## src/rtl/if_fetch_unit_if.sv

```systemverilog
`default_nettype none
// ---------------------------------------------------------------------------
// if_fetch_unit_if : instruction-memory request/acknowledge bus
// Rev 1.0
// ---------------------------------------------------------------------------
interface if_fetch_unit_if #(
   parameter int DATA_W = 16
);
   logic              imem_req;
   logic [DATA_W-1:0] imem_addr;
   logic              imem_ack;
   logic [DATA_W-1:0] imem_data;

   // Fetch unit side
   modport master (
      output imem_req,
      output imem_addr,
      input  imem_ack,
      input  imem_data
   );

   // Instruction memory side
   modport slave (
      input  imem_req,
      input  imem_addr,
      output imem_ack,
      output imem_data
   );
endinterface
`default_nettype wire

```

## src/rtl/if_fetch_unit.sv

```systemverilog
`default_nettype none
// ---------------------------------------------------------------------------
// if_fetch_unit : PC owner, imem req/ack fetch, one-entry buffer feeding IF/ID
// Rev 1.0
// ---------------------------------------------------------------------------
module if_fetch_unit #(
   parameter int                DATA_W   = 16,
   parameter logic [DATA_W-1:0] RESET_PC = 16'h0000
) (
   input  logic              clk,
   input  logic              rest,
   input  logic              stall_in,
   input  logic              branch_taken,
   input  logic [DATA_W-1:0] branch_target,
   if_fetch_unit_if.master   imem,
   output logic [DATA_W-1:0] instr_out,
   output logic [DATA_W-1:0] pcplus2_out,
   output logic              if_flush,
   output logic              if_freze
);

   localparam logic [DATA_W-1:0] c_pc_step = DATA_W'(2);

   typedef enum logic [1:0] {
      S_HOLD = 2'd0,
      S_REQ  = 2'd1,
      S_DROP = 2'd2
   } state_t;

   state_t            r_state,     w_state_nxt;
   logic [DATA_W-1:0] r_req_addr,  w_req_addr_nxt;
   logic [DATA_W-1:0] r_pend_addr, w_pend_addr_nxt;
   logic              r_buf_valid, w_buf_valid_nxt;
   logic [DATA_W-1:0] r_buf_instr, w_buf_instr_nxt;
   logic [DATA_W-1:0] r_buf_pc2,   w_buf_pc2_nxt;

   logic              w_consume;
   logic [DATA_W-1:0] w_req_inc;

   assign w_consume = r_buf_valid & ~stall_in & ~branch_taken;
   assign w_req_inc = r_req_addr + c_pc_step;

   assign imem.imem_req  = (r_state == S_REQ) || (r_state == S_DROP);
   assign imem.imem_addr = r_req_addr;
   assign instr_out      = r_buf_instr;
   assign pcplus2_out    = r_buf_pc2;

   // Branch always beats stall
   assign if_freze = stall_in & ~branch_taken;
   assign if_flush = branch_taken | (~stall_in & ~r_buf_valid);

   always_ff @(posedge clk or posedge rest) begin
      if (rest) begin
         r_state     <= S_HOLD;
         r_req_addr  <= RESET_PC;
         r_pend_addr <= '0;
         r_buf_valid <= 1'b0;
         r_buf_instr <= '0;
         r_buf_pc2   <= '0;
      end else begin
         r_state     <= w_state_nxt;
         r_req_addr  <= w_req_addr_nxt;
         r_pend_addr <= w_pend_addr_nxt;
         r_buf_valid <= w_buf_valid_nxt;
         r_buf_instr <= w_buf_instr_nxt;
         r_buf_pc2   <= w_buf_pc2_nxt;
      end
   end

   always_comb begin
      w_state_nxt     = r_state;
      w_req_addr_nxt  = r_req_addr;
      w_pend_addr_nxt = r_pend_addr;
      w_buf_valid_nxt = r_buf_valid;
      w_buf_instr_nxt = r_buf_instr;
      w_buf_pc2_nxt   = r_buf_pc2;

      case (r_state)
         S_HOLD: begin
            if (branch_taken) begin
               w_buf_valid_nxt = 1'b0;
               w_req_addr_nxt  = branch_target;
               w_state_nxt     = S_REQ;
            end else if (!r_buf_valid || w_consume) begin
               w_buf_valid_nxt = 1'b0;
               w_state_nxt     = S_REQ;
            end
         end

         S_REQ: begin
            if (branch_taken && imem.imem_ack) begin
               w_buf_valid_nxt = 1'b0;
               w_req_addr_nxt  = branch_target;
            end else if (branch_taken) begin
               // Address must stay stable until the in-flight ack returns
               w_buf_valid_nxt = 1'b0;
               w_pend_addr_nxt = branch_target;
               w_state_nxt     = S_DROP;
            end else if (imem.imem_ack) begin
               w_buf_instr_nxt = imem.imem_data;
               w_buf_pc2_nxt   = w_req_inc;
               w_req_addr_nxt  = w_req_inc;
               w_buf_valid_nxt = 1'b1;
               w_state_nxt     = S_HOLD;
            end
         end

         S_DROP: begin
            if (branch_taken) begin
               w_pend_addr_nxt = branch_target;
            end
            if (imem.imem_ack) begin
               w_req_addr_nxt = branch_taken ? branch_target : r_pend_addr;
               w_state_nxt    = S_REQ;
            end
         end

         default: begin
            w_state_nxt = S_HOLD;
         end
      endcase
   end

endmodule
`default_nettype wire

```

## src/flat_wrapper.sv

```systemverilog
// flat-port wrapper written by rule: the top's interface ports become plain ports
module if_fetch_unit_flat 
#(
   parameter int                DATA_W   = 16,
   parameter logic [DATA_W-1:0] RESET_PC = 16'h0000
)
  (clk, rest, stall_in, branch_taken, branch_target, instr_out, pcplus2_out, if_flush, if_freze, imem_imem_req, imem_imem_addr, imem_imem_ack, imem_imem_data);
  if_fetch_unit_if #(.DATA_W(DATA_W)) imem_i ();
  input  logic clk;
  input  logic rest;
  input  logic stall_in;
  input  logic branch_taken;
  input  logic [DATA_W-1:0] branch_target;
  output logic [DATA_W-1:0] instr_out;
  output logic [DATA_W-1:0] pcplus2_out;
  output logic if_flush;
  output logic if_freze;
  output wire logic [$bits(imem_i.imem_req)-1:0] imem_imem_req;
  output wire logic [$bits(imem_i.imem_addr)-1:0] imem_imem_addr;
  input wire logic [$bits(imem_i.imem_ack)-1:0] imem_imem_ack;
  input wire logic [$bits(imem_i.imem_data)-1:0] imem_imem_data;
  assign imem_imem_req = imem_i.imem_req;
  assign imem_imem_addr = imem_i.imem_addr;
  assign imem_i.imem_ack = imem_imem_ack;
  assign imem_i.imem_data = imem_imem_data;
  if_fetch_unit #(.DATA_W(DATA_W), .RESET_PC(RESET_PC)) u_core (.clk(clk), .rest(rest), .stall_in(stall_in), .branch_taken(branch_taken), .branch_target(branch_target), .imem(imem_i), .instr_out(instr_out), .pcplus2_out(pcplus2_out), .if_flush(if_flush), .if_freze(if_freze));
endmodule
```

## config.mk

```make
export PLATFORM = asap7
export DESIGN_NAME = if_fetch_unit_flat
export DESIGN_NICKNAME = d
export VERILOG_FILES = /design/src/rtl/if_fetch_unit_if.sv /design/src/rtl/if_fetch_unit.sv /design/src/flat_wrapper.sv
export SDC_FILE = /design/constraint.sdc
export NUM_CORES = 1
export LEC_CHECK = 0
export BUFFER_PORTS_ARGS = -buffer_cell BUFx2_ASAP7_75t_R
export CAP_MARGIN = 5
export CORE_ASPECT_RATIO = 0.7
export CORE_MARGIN = 1.5
export CORE_UTILIZATION = 61
export CORNER = TC
export CTS_CLUSTER_DIAMETER = 30
export CTS_CLUSTER_SIZE = 12
export DETAILED_ROUTE_END_ITERATION = 10
export HOLD_SLACK_MARGIN = 2.0
export MAX_ROUTING_LAYER = M5
export PLACE_DENSITY = 0.91
export SYNTH_ARGS = -nofsm -noshare
export SYNTH_HDL_FRONTEND = slang
export SYNTH_SLANG_ARGS = --single-unit
```

## constraint.sdc

```tcl
# times in ps, capacitances in fF
create_clock -name clk -period 599 [get_ports clk]
set_clock_uncertainty 5 [all_clocks]
set_input_delay 59.9 -clock clk [delete_from_list [all_inputs] [get_ports clk]]
set_output_delay 59.9 -clock clk [all_outputs]
set_load 5 [all_outputs]
```

==> results of run 1 <==
-- worst max-delay path, stage by stage (launching register included) --
cell         delay (ps)
DFFASRHQNx1         110
INVx1                70
AND3x1               85
OA21x2               90
NOR2x1               25
AO21x1               27
-- metal layers --
layer	GRT usage [%]	share of wire, %	wire length (um)	vias up
M1	-	-	-	1623
M2	22.7	34	431	2349
M3	17.2	45	563	409
M4	3.19	14	181	77
M5	4.15	6.2	78	0
M6	-	0	0	0
M7	-	0	0	-
-- layout make-up --
type,count,area (um^2)
clock inverters,6,0.773
tie cells,67,2.93
inverters,71,3.13
well taps,58,1.69
clock buffers,10,1.12
multi-input cells,255,25.7
repair buffers,90,6.60
flip-flops and latches,67,25.4
fillers,474,22.3
-- state kept, by name (all words and copies together) (netlist names) --
| register | cells |
|---|---|
| u_core.r_pend_addr | 16 |
| u_core.pcplus2_out | 16 |
| u_core.r_state | 2 |
| u_core.r_buf_valid | 1 |
| u_core.imem.imem_addr | 16 |
| u_core.instr_out | 16 |
-- cells in the final DEF (no fill, tap or decap), types with 2 or more instances in the layout --
| cell | count |
|---|---|
| TIEHIx1 | 67 |
| OAI22x1 | 2 |
| NAND2x1 | 21 |
| OAI21x1 | 4 |
| BUFx3 | 3 |
| INVx1 | 69 |
| AO21x1 | 36 |
| XNOR2x2 | 3 |
| BUFx4 | 9 |
| OA211x2 | 13 |
| OR2x2 | 24 |
| AO22x1 | 6 |
| BUFx2 | 87 |
| AND2x2 | 13 |
| AO32x1 | 10 |
| OR4x2 | 3 |
| OR3x1 | 8 |
| OA21x2 | 42 |
| INVx3 | 2 |
| NOR3x1 | 2 |
| AOI22x1 | 7 |
| NOR2x1 | 26 |
| DFFASRHQNx1 | 67 |
| AND5x1 | 5 |
| AOI21x1 | 4 |
| OA222x2 | 2 |
| OR4x1 | 3 |
| INVx5 | 3 |
| AND3x1 | 13 |
| INVx2 | 2 |
-- through the flow --
stage / power, uW / cell area [um^2] / utilization, % / hold WS, ps / setup slack (ps)
2_1_floorplan: 564 / 59.4 / - / 62.8 / 294
3_3_place_gp: 636 / 65.5 / 73.0 / 64.9 / 191
3_5_place_dp: 643 / 65.5 / 73.0 / 65.1 / 183
4_1_cts: 734 / 67.4 / 75.2 / 10.0 / 180
5_1_grt: 757 / 67.4 / 75.2 / 8.20 / 159
6_report: 734 / 67.4 / 75.2 / 10.9 / 168
-- worst paths after layout --
kind | cells past startpoint | slack (ps) | to
min | 2 | 11 | u_core.r_pend_addr[9]$_DFFE_PP0P_
max | 5 | 168 | u_core.r_pend_addr[7]$_DFFE_PP0P_
max reg2reg | 5 | 168 | u_core.r_pend_addr[7]$_DFFE_PP0P_
min in group asynchronous | 3 | 44 | u_core.instr_out[10]$_DFFE_PP0P_
max in group asynchronous | 3 | 487 | u_core.imem.imem_addr[7]$_DFFE_PP0P_
min reg2reg | 2 | 64 | u_core.pcplus2_out[3]$_DFFE_PP0P_
-- power groups by stage --
stage          Sequential [uW]  Clock, uW  Combinational, uW
3_3_place_gp               271          0                365
3_5_place_dp               273          0                370
5_1_grt                    273       98.2                386
6_report                   270       93.4                371
2_1_floorplan              260          0                304
4_1_cts                    269       93.7                371
-- logic make-up (layout without fill, tap and decap cells) --
logic type             count (synthesis)  count (layout)  share of synthesized area, %
AND/OR/NAND/NOR                      123             123                          20.1
other                                  1              67                        0.0774
XOR/XNOR                               3               3                         0.852
flip-flops                            67              67                          45.0
AO/OA/AOI/OAI                        129             129                          24.6
buffers and inverters                 99             177                          9.42
==> impl_metrics.tcl, run 1 <==
set metrics [dict create \
    outcome "finished, final reports clean" \
    dp.cells 608 \
    ys_types 36 \
    drv_cap 0 \
    cts_root_buf "BUFx4" \
    min_from "branch_target[9]" \
    portBuffers 87 \
    grt_pass1_wl_um 1990 \
    syn_inst 422 \
    fin_cells 624 \
    routed_wl_um 1260 \
    gp_congestion 0.599 \
    die_h_um 11.1 \
    rr_startpoint "u_core.r_state[0]$_DFFE_PP0P_" \
    peakVddDrop_v 0.00270 \
    grt_pass1_vias 4034 \
    final_hold_viol_count 0 \
    yosys.area.top_type "DFFASRHQNx1" \
    maxSlewViolCount 0 \
    vias 4458 \
    cts_buffer_depth 2 \
    via_per_inst 7.14 \
    crit_path_start_kind "register" \
    critical_path_class "reg2reg" \
    cts_resized 0 \
    fmax_mhz 2320 \
    power_frac_comb_pct 50.5 \
    die_w_um 14.5 \
    coreArea_um2 89.6 \
    cts_tree "built" \
    grt_overflow 0 \
    synthTopCellsByCount "70 x INVx1, 67 x DFFASRHQNx1, 42 x OA21x2, 36 x AO21x1, 26 x NOR2x1" \
    ys_warn_count 1 \
    setup_tns_ps 0 \
    die_area_um2 160 \
    synthArstFlopShare_pct 100 \
    netlist_area_um2 56.5 \
    ios 88 \
    p_seq_share_pct 36.7 \
    hold_class "in2reg" \
    setup_viol 0 \
    synth-main-ff-cell "DFFASRHQNx1" \
    pwr_density_cell_nw_per_um2 10900 \
    clock-sinks 67 \
    syn_to_final_growth_pct 19.3 \
    tightest_slew_ps 216 \
    cp.arrival_ps 484 \
    fin_crit_sh_pct 71.9 \
    grt_max_degree 68 \
    clkSlewWorstSetupHoldPaths_ps 24 \
    p_sw_share_pct 43.3 \
    cellLeakagePower_uw 0.0447 \
    yosysMostFrequentCell "INVx1" \
    endpoint_kind "register" \
    avgRoutedWirePerCell_um 2.01 \
    drc_errors 0 \
    slew-limit-headroom_pct 32.5 \
    p_sw_uw 318 \
    drive_gt1_share_pct 37.5 \
    synth.top_cell.area_share_pct 45.0 \
    critical_path_required_ps 652 \
    final_nets 598 \
    ys_seq_elements 67 \
    cts_made_buffers 9 \
    drtIter0Drc 144 \
    syn_avg_cell_area_um2 0.134 \
    hpwl_um 958 \
    hold_buffers 0 \
    crit_path_start "u_core.r_state[0]$_DFFE_PP0P_" \
    p_int_uw 416 \
    drtAntennaViolNets 0 \
    insertion_delay_ps 64 \
    initial_core_util_pct 63.0 \
    drt_first_pass_iters 4 \
    grt_use_total_pct 12.5 \
    layout_min_cycle_time_ps 431 \
    synthTopCellsByArea "DFFASRHQNx1 45%, OA21x2 7.6%, AO21x1 5.6%, INVx1 5.4%, NOR2x1 4.0%" \
    clock_power_share_pct 12.7 \
    antenna_cells 0 \
    cts_setup_buffers 0 \
    seq_area_frac_synth_pct 45.0 \
    grt_setup_unrepaired "no" \
    htree_levels 3 \
    crit_fanout 30 \
    core.rowCount 29 \
]
Power figures use the tool's default switching activity.
==> inputs of run 2 (changes only) <==
Settings changed: CORE_UTILIZATION 61 to 51, PLACE_DENSITY 0.91 to 0.82.
Clock period 599 ps to 350 ps, I/O delays scaled along.
==> run 2 against run 1 <==
  * Final cell count is 7.2% higher
  * Global-route usage is 1.2 points lower
  * Combinational power is 76% higher
  * Sequential power is 68% higher
  * First-iteration DRC count is 31% higher
  * Non-clock buffer count is 39 higher
  * Count of clock-buffer cells in the layout is 4 higher
  * Critical path depth stayed put
  * Clock power is 91% higher
  * Power is 75% higher
  * Largest cell class unchanged
  * Largest power group unchanged
==> impl_metrics.tcl, run 2 (same netlist as run 1, synthesis figures left out) <==
set metrics [dict create \
    core.rowCount 32 \
    vias 4558 \
    critical_path_required_ps 391 \
    endpoint_kind "register" \
    final_nets 637 \
    avgRoutedWirePerCell_um 1.98 \
    tightest_slew_ps 156 \
    die_h_um 11.8 \
    grt_pass1_wl_um 2030 \
    drtIter0Drc 188 \
    ios 88 \
    final_cell_mix "118 x BUFx2, 69 x INVx1, 67 x DFFASRHQNx1, 67 x TIEHIx1, 42 x OA21x2" \
    cts_buffer_depth 2 \
    p_int_uw 748 \
    wl_m3_um 594 \
    crit_path_start_kind "register" \
    drv_cap 0 \
    p_sw_uw 537 \
    wl_m2_um 490 \
    grt_overflow 0 \
    outcome "finished, final reports clean" \
    hold_class "in2reg" \
    drive_gt1_share_pct 41.5 \
    slew-limit-headroom_pct 51.4 \
    power_frac_comb_pct 50.9 \
    antenna_cells 0 \
    crit_fanout 10 \
    final_common_cell "BUFx2" \
    htree_levels 3 \
    grt_max_degree 36 \
    layout_min_cycle_time_ps 314 \
    cts_tree "built" \
    drc_errors 0 \
    routed_wl_um 1320 \
    cp.arrival_ps 356 \
    coreArea_um2 108 \
    fmax_mhz 3180 \
    grt_use_total_pct 11.3 \
    drtAntennaViolNets 0 \
    setup_tns_ps 0 \
    gp_congestion 0.633 \
    cts_made_buffers 9 \
    die_w_um 15.6 \
    initial_core_util_pct 52.2 \
    p_seq_share_pct 35.3 \
    fill_cells 589 \
    critical_path_class "reg2reg" \
    clkSlewWorstSetupHoldPaths_ps 23 \
    clock_power_share_pct 13.8 \
    fin_crit_sh_pct 89.8 \
    grt_setup_unrepaired "no" \
    p_sw_share_pct 41.8 \
    cellLeakagePower_uw 0.0485 \
    die_area_um2 184 \
    via_per_inst 6.81 \
    hpwl_um 989 \
    pwr_density_cell_nw_per_um2 18200 \
    grt_pass1_vias 4102 \
    insertion_delay_ps 63 \
    cts_root_buf "BUFx4" \
    portBuffers 87 \
    clock-sinks 67 \
    maxSlewViolCount 0 \
    syn_to_final_growth_pct 25.0 \
    final_hold_viol_count 0 \
    p_total_uw 1290 \
    cts_resized 0 \
    peakVddDrop_v 0.00405 \
    dr_wl_m4_um 181 \
    setup_viol 0 \
    drt_first_pass_iters 3 \
]
-- run 2: cell types whose count changed in the layout (fill, tap and decap cells not counted), sizes merged --
cell / change
CKINVDC: -1
INV: -3
BUF: +43
-- run 2: power groups by stage --
stage | clock (uW) | combinational (uW) | sequential, uW
finish | 178 | 654 | 453
global route | 186 | 682 | 460
CTS | 179 | 655 | 453
detailed placement | 0 | 648 | 459
global placement | 0 | 641 | 456
floorplan | 0 | 520 | 445
-- run 2: worst paths after layout --
check                                                           from                                    end  slack [ps]  cells after the start
worst min register to register    u_core.pcplus2_out[11]$_DFFE_PP0P_     u_core.pcplus2_out[11]$_DFFE_PP0P_          64                      2
worst max-delay path            u_core.imem.imem_addr[1]$_DFFE_PP0P_     u_core.pcplus2_out[15]$_DFFE_PP0P_          36                      5
min in group asynchronous                                       rest        u_core.instr_out[2]$_DFFE_PP0P_          10                      3
worst min-delay path                               branch_target[11]     u_core.r_pend_addr[11]$_DFFE_PP0P_           5                      3
max in group asynchronous                                       rest  u_core.imem.imem_addr[15]$_DFFE_PP0P_         229                      4
worst max register to register  u_core.imem.imem_addr[1]$_DFFE_PP0P_     u_core.pcplus2_out[15]$_DFFE_PP0P_          36                      5
-- run 2: stage by stage --
| step | instance area, um^2 | util (%) | hold WS (ps) | setup slack (ps) | instances |
|---|---|---|---|---|---|
| 2_1_floorplan | 59.4 | - | 37.9 | 44.5 | 488 |
| 3_3_place_gp | 66.5 | 61.4 | 56.3 | 49.3 | 623 |
| 3_5_place_dp | 66.5 | 61.4 | 56.8 | 42.9 | 623 |
| 4_1_cts | 70.4 | 65.0 | 2.06 | 38.6 | 666 |
| 5_1_grt | 70.6 | 65.2 | 2.45 | 28.7 | 669 |
| 6_report | 70.6 | 65.2 | 4.69 | 35.6 | 669 |
-- run 2: routing by layer --
metal  track usage, %  part of all wire (%)
M2               21.4                    37
M3               15.7                    45
M4               2.67                    14
M5               2.86                   4.4
M6                  -                     0
M7                  -                     0
-- run 2: area by class of cell --
type                            instances  area [um^2]  area share (%)
Tap cell                               64         1.87            2.64
Clock buffer                           14         1.75            2.48
Multi-Input combinational cell        255         25.7            36.4
Timing Repair Buffer                  129         9.64            13.6
Inverter                               71         3.13            4.44
Sequential cell                        67         25.4            36.0
Tie cell                               67         2.93            4.15
Clock inverter                          2        0.175           0.248
-- run 2: timing repair --
action / CTS / global route
setup buffers: 0 / 0
setup endpoints to repair: 0 / 0
hold buffers: 27 / 3
hold endpoints to repair: 58 / 3
-- run 2: critical path: stages, from the launching register on --
cell,delay (ps)
DFFASRHQNx1,81
OR4x1,69
OR3x1,43
OR3x2,45
XNOR2x2,33
AO21x2,19
==> inputs of run 3 (changes only) <==
Settings changed: CORE_MARGIN 1.5 to 2.
==> run 3 against run 2 <==
  * Die area increased by 15%
  * First-iteration DRC count decreased by 15%
  * Design area increased by 0.81%
  * Sequential power about the same
  * Non-clock buffer count increased by 8
  * Critical path type unchanged
  * Sequential share of layout area decreased by 0.29 points
  * Global-route usage decreased by 1.3 points
  * Critical path depth unchanged
==> impl_metrics.tcl, run 3 (same netlist as run 1, synthesis figures left out) <==
set metrics [dict create \
    outcome "finished, final reports clean" \
    grt_max_degree 39 \
    critical_path_required_ps 391 \
    gp_congestion 0.653 \
    insertion_delay_ps 64 \
    drtAntennaViolNets 0 \
    ios 88 \
    final_cell_mix "120 x BUFx2, 69 x INVx1, 67 x DFFASRHQNx1, 67 x TIEHIx1, 42 x OA21x2" \
    cts_made_buffers 9 \
    hold_class "in2async" \
    die_w_um 16.6 \
    final_area_um2 71.2 \
    fmax_mhz 3080 \
    peakVddDrop_v 0.00413 \
    coreArea_um2 108 \
    p_sw_share_pct 42.5 \
    cts_tree "built" \
    avgRoutedWirePerCell_um 2.00 \
    clkSlewWorstSetupHoldPaths_ps 24 \
    core.rowCount 32 \
    antenna_cells 0 \
    vias 4637 \
    setup_viol 0 \
    critical_path_class "reg2reg" \
    drive_gt1_share_pct 42.3 \
    via_per_inst 6.85 \
    portBuffers 87 \
    drc_errors 0 \
    critPathBufInv 0 \
    worst_path_max_delay_cell "DFFASRHQNx1" \
    p_int_uw 734 \
    grt_pass1_vias 4066 \
    crit_fanout 10 \
    clock-sinks 67 \
    cts_root_buf "BUFx4" \
    pwr_density_cell_nw_per_um2 17900 \
    grt_pass1_wl_um 2090 \
    hpwl_um 1030 \
    dr_wl_m4_um 198 \
    maxSlewViolCount 0 \
    die_h_um 12.8 \
    p_seq_share_pct 35.7 \
    dpl_cell_area_um2 66.8 \
    cts_buffer_depth 2 \
    power_frac_comb_pct 51.6 \
    drv_cap 0 \
    endpoint_kind "register" \
    drtIter0Drc 159 \
    path_cells "OR4x1 > OR3x1 > OR3x2 > XNOR2x2 > AO21x2" \
    layout_min_cycle_time_ps 324 \
    fin_ws_ps 25.8 \
    drt_first_pass_iters 4 \
    place_ws_ps 13.9 \
    cpLargestDelayFamily "simple AND/OR/NAND/NOR gates" \
    wl_m2_um 475 \
    fin_crit_sh_pct 92.6 \
    final_hold_viol_count 0 \
    grt_use_total_pct 9.93 \
    setup_tns_ps 0 \
    htree_levels 3 \
    final_common_cell "BUFx2" \
    syn_to_final_growth_pct 26.0 \
    die_area_um2 212 \
    final_nets 645 \
    crit_path_start_kind "register" \
    initial_core_util_pct 52.4 \
    cp.arrival_ps 365 \
    grt_overflow 0 \
    cellLeakagePower_uw 0.0493 \
    slew-limit-headroom_pct 53.3 \
    routed_wl_um 1360 \
    grt_setup_unrepaired "no" \
    p_sw_uw 543 \
    cts_resized 0 \
    tightest_slew_ps 149 \
    wl_m3_um 597 \
    holdWs_ps 4.42 \
    r2r_slack_ps 26 \
    clock_power_share_pct 12.7 \
    p_total_uw 1280 \
    slowest_delay_ps 84 \
]
run 3: cell types whose count changed in the layout (fill, tap and decap cells not counted):
cell,previous run,this run
BUFx3,11,14
INVx3,1,2
BUFx2,118,120
BUFx6f,1,3
BUFx10,2,1
BUFx8,2,1
INVx4,0,2
run 3: final timing paths:
kind | startpoint | end | cells after the start
min in group clk | branch_target[3] | u_core.r_pend_addr[3]$_DFFE_PP0P_ | 3
min reg2reg | u_core.pcplus2_out[6]$_DFFE_PP0P_ | u_core.pcplus2_out[6]$_DFFE_PP0P_ | 2
min | rest | u_core.instr_out[13]$_DFFE_PP0P_ | 3
max | u_core.imem.imem_addr[1]$_DFFE_PP0P_ | u_core.pcplus2_out[15]$_DFFE_PP0P_ | 5
max in group asynchronous | rest | u_core.r_pend_addr[6]$_DFFE_PP0P_ | 4
max reg2reg | u_core.imem.imem_addr[1]$_DFFE_PP0P_ | u_core.pcplus2_out[15]$_DFFE_PP0P_ | 5
run 3: power by group through the flow:
stage	clock, uW	sequential, uW	combinational (uW)
2_1_floorplan	0	445	520
3_3_place_gp	0	461	643
4_1_cts	163	456	656
3_5_place_dp	0	463	650
6_report	162	456	658
5_1_grt	170	463	687
run 3: repair_timing:
item,CTS,global route
setup buffers,0,3
endpoints found under the hold margin,53,8
hold buffers,25,8
setup endpoints to repair,0,2
run 3: area by class of cell:
type | count | area [um^2]
multi-input combinational | 255 | 25.7
fill | 581 | 36.6
tie | 67 | 2.93
tap | 64 | 1.87
inverter | 71 | 3.13
clock buffer | 11 | 1.30
timing repair buffer | 137 | 10.4
sequential | 67 | 25.4
clock inverter | 5 | 0.423
run 3: stage by stage:
step	cells	utilization (%)
5_1_grt	677	66.0
4_1_cts	666	65.3
2_1_floorplan	488	-
6_report	677	66.0
3_3_place_gp	625	62.0
3_5_place_dp	625	62.0
run 3: worst reg2reg max path, stage by stage, from the launching register on:
cell and delay, ps:
DFFASRHQNx1 84, OR4x1 73, OR3x1 46, OR3x2 47, XNOR2x2 34, AO21x2 20
run 3: layer usage:
metal / share of wire, % / GRT usage, % / up-vias
M7: 0 / - / -
M6: 0 / - / 0
M5: 6.3 / 3.23 / 0
M4: 15 / 2.84 / 74
M3: 44 / 13.6 / 385
M2: 35 / 17.8 / 2461
M1: - / - / 1717
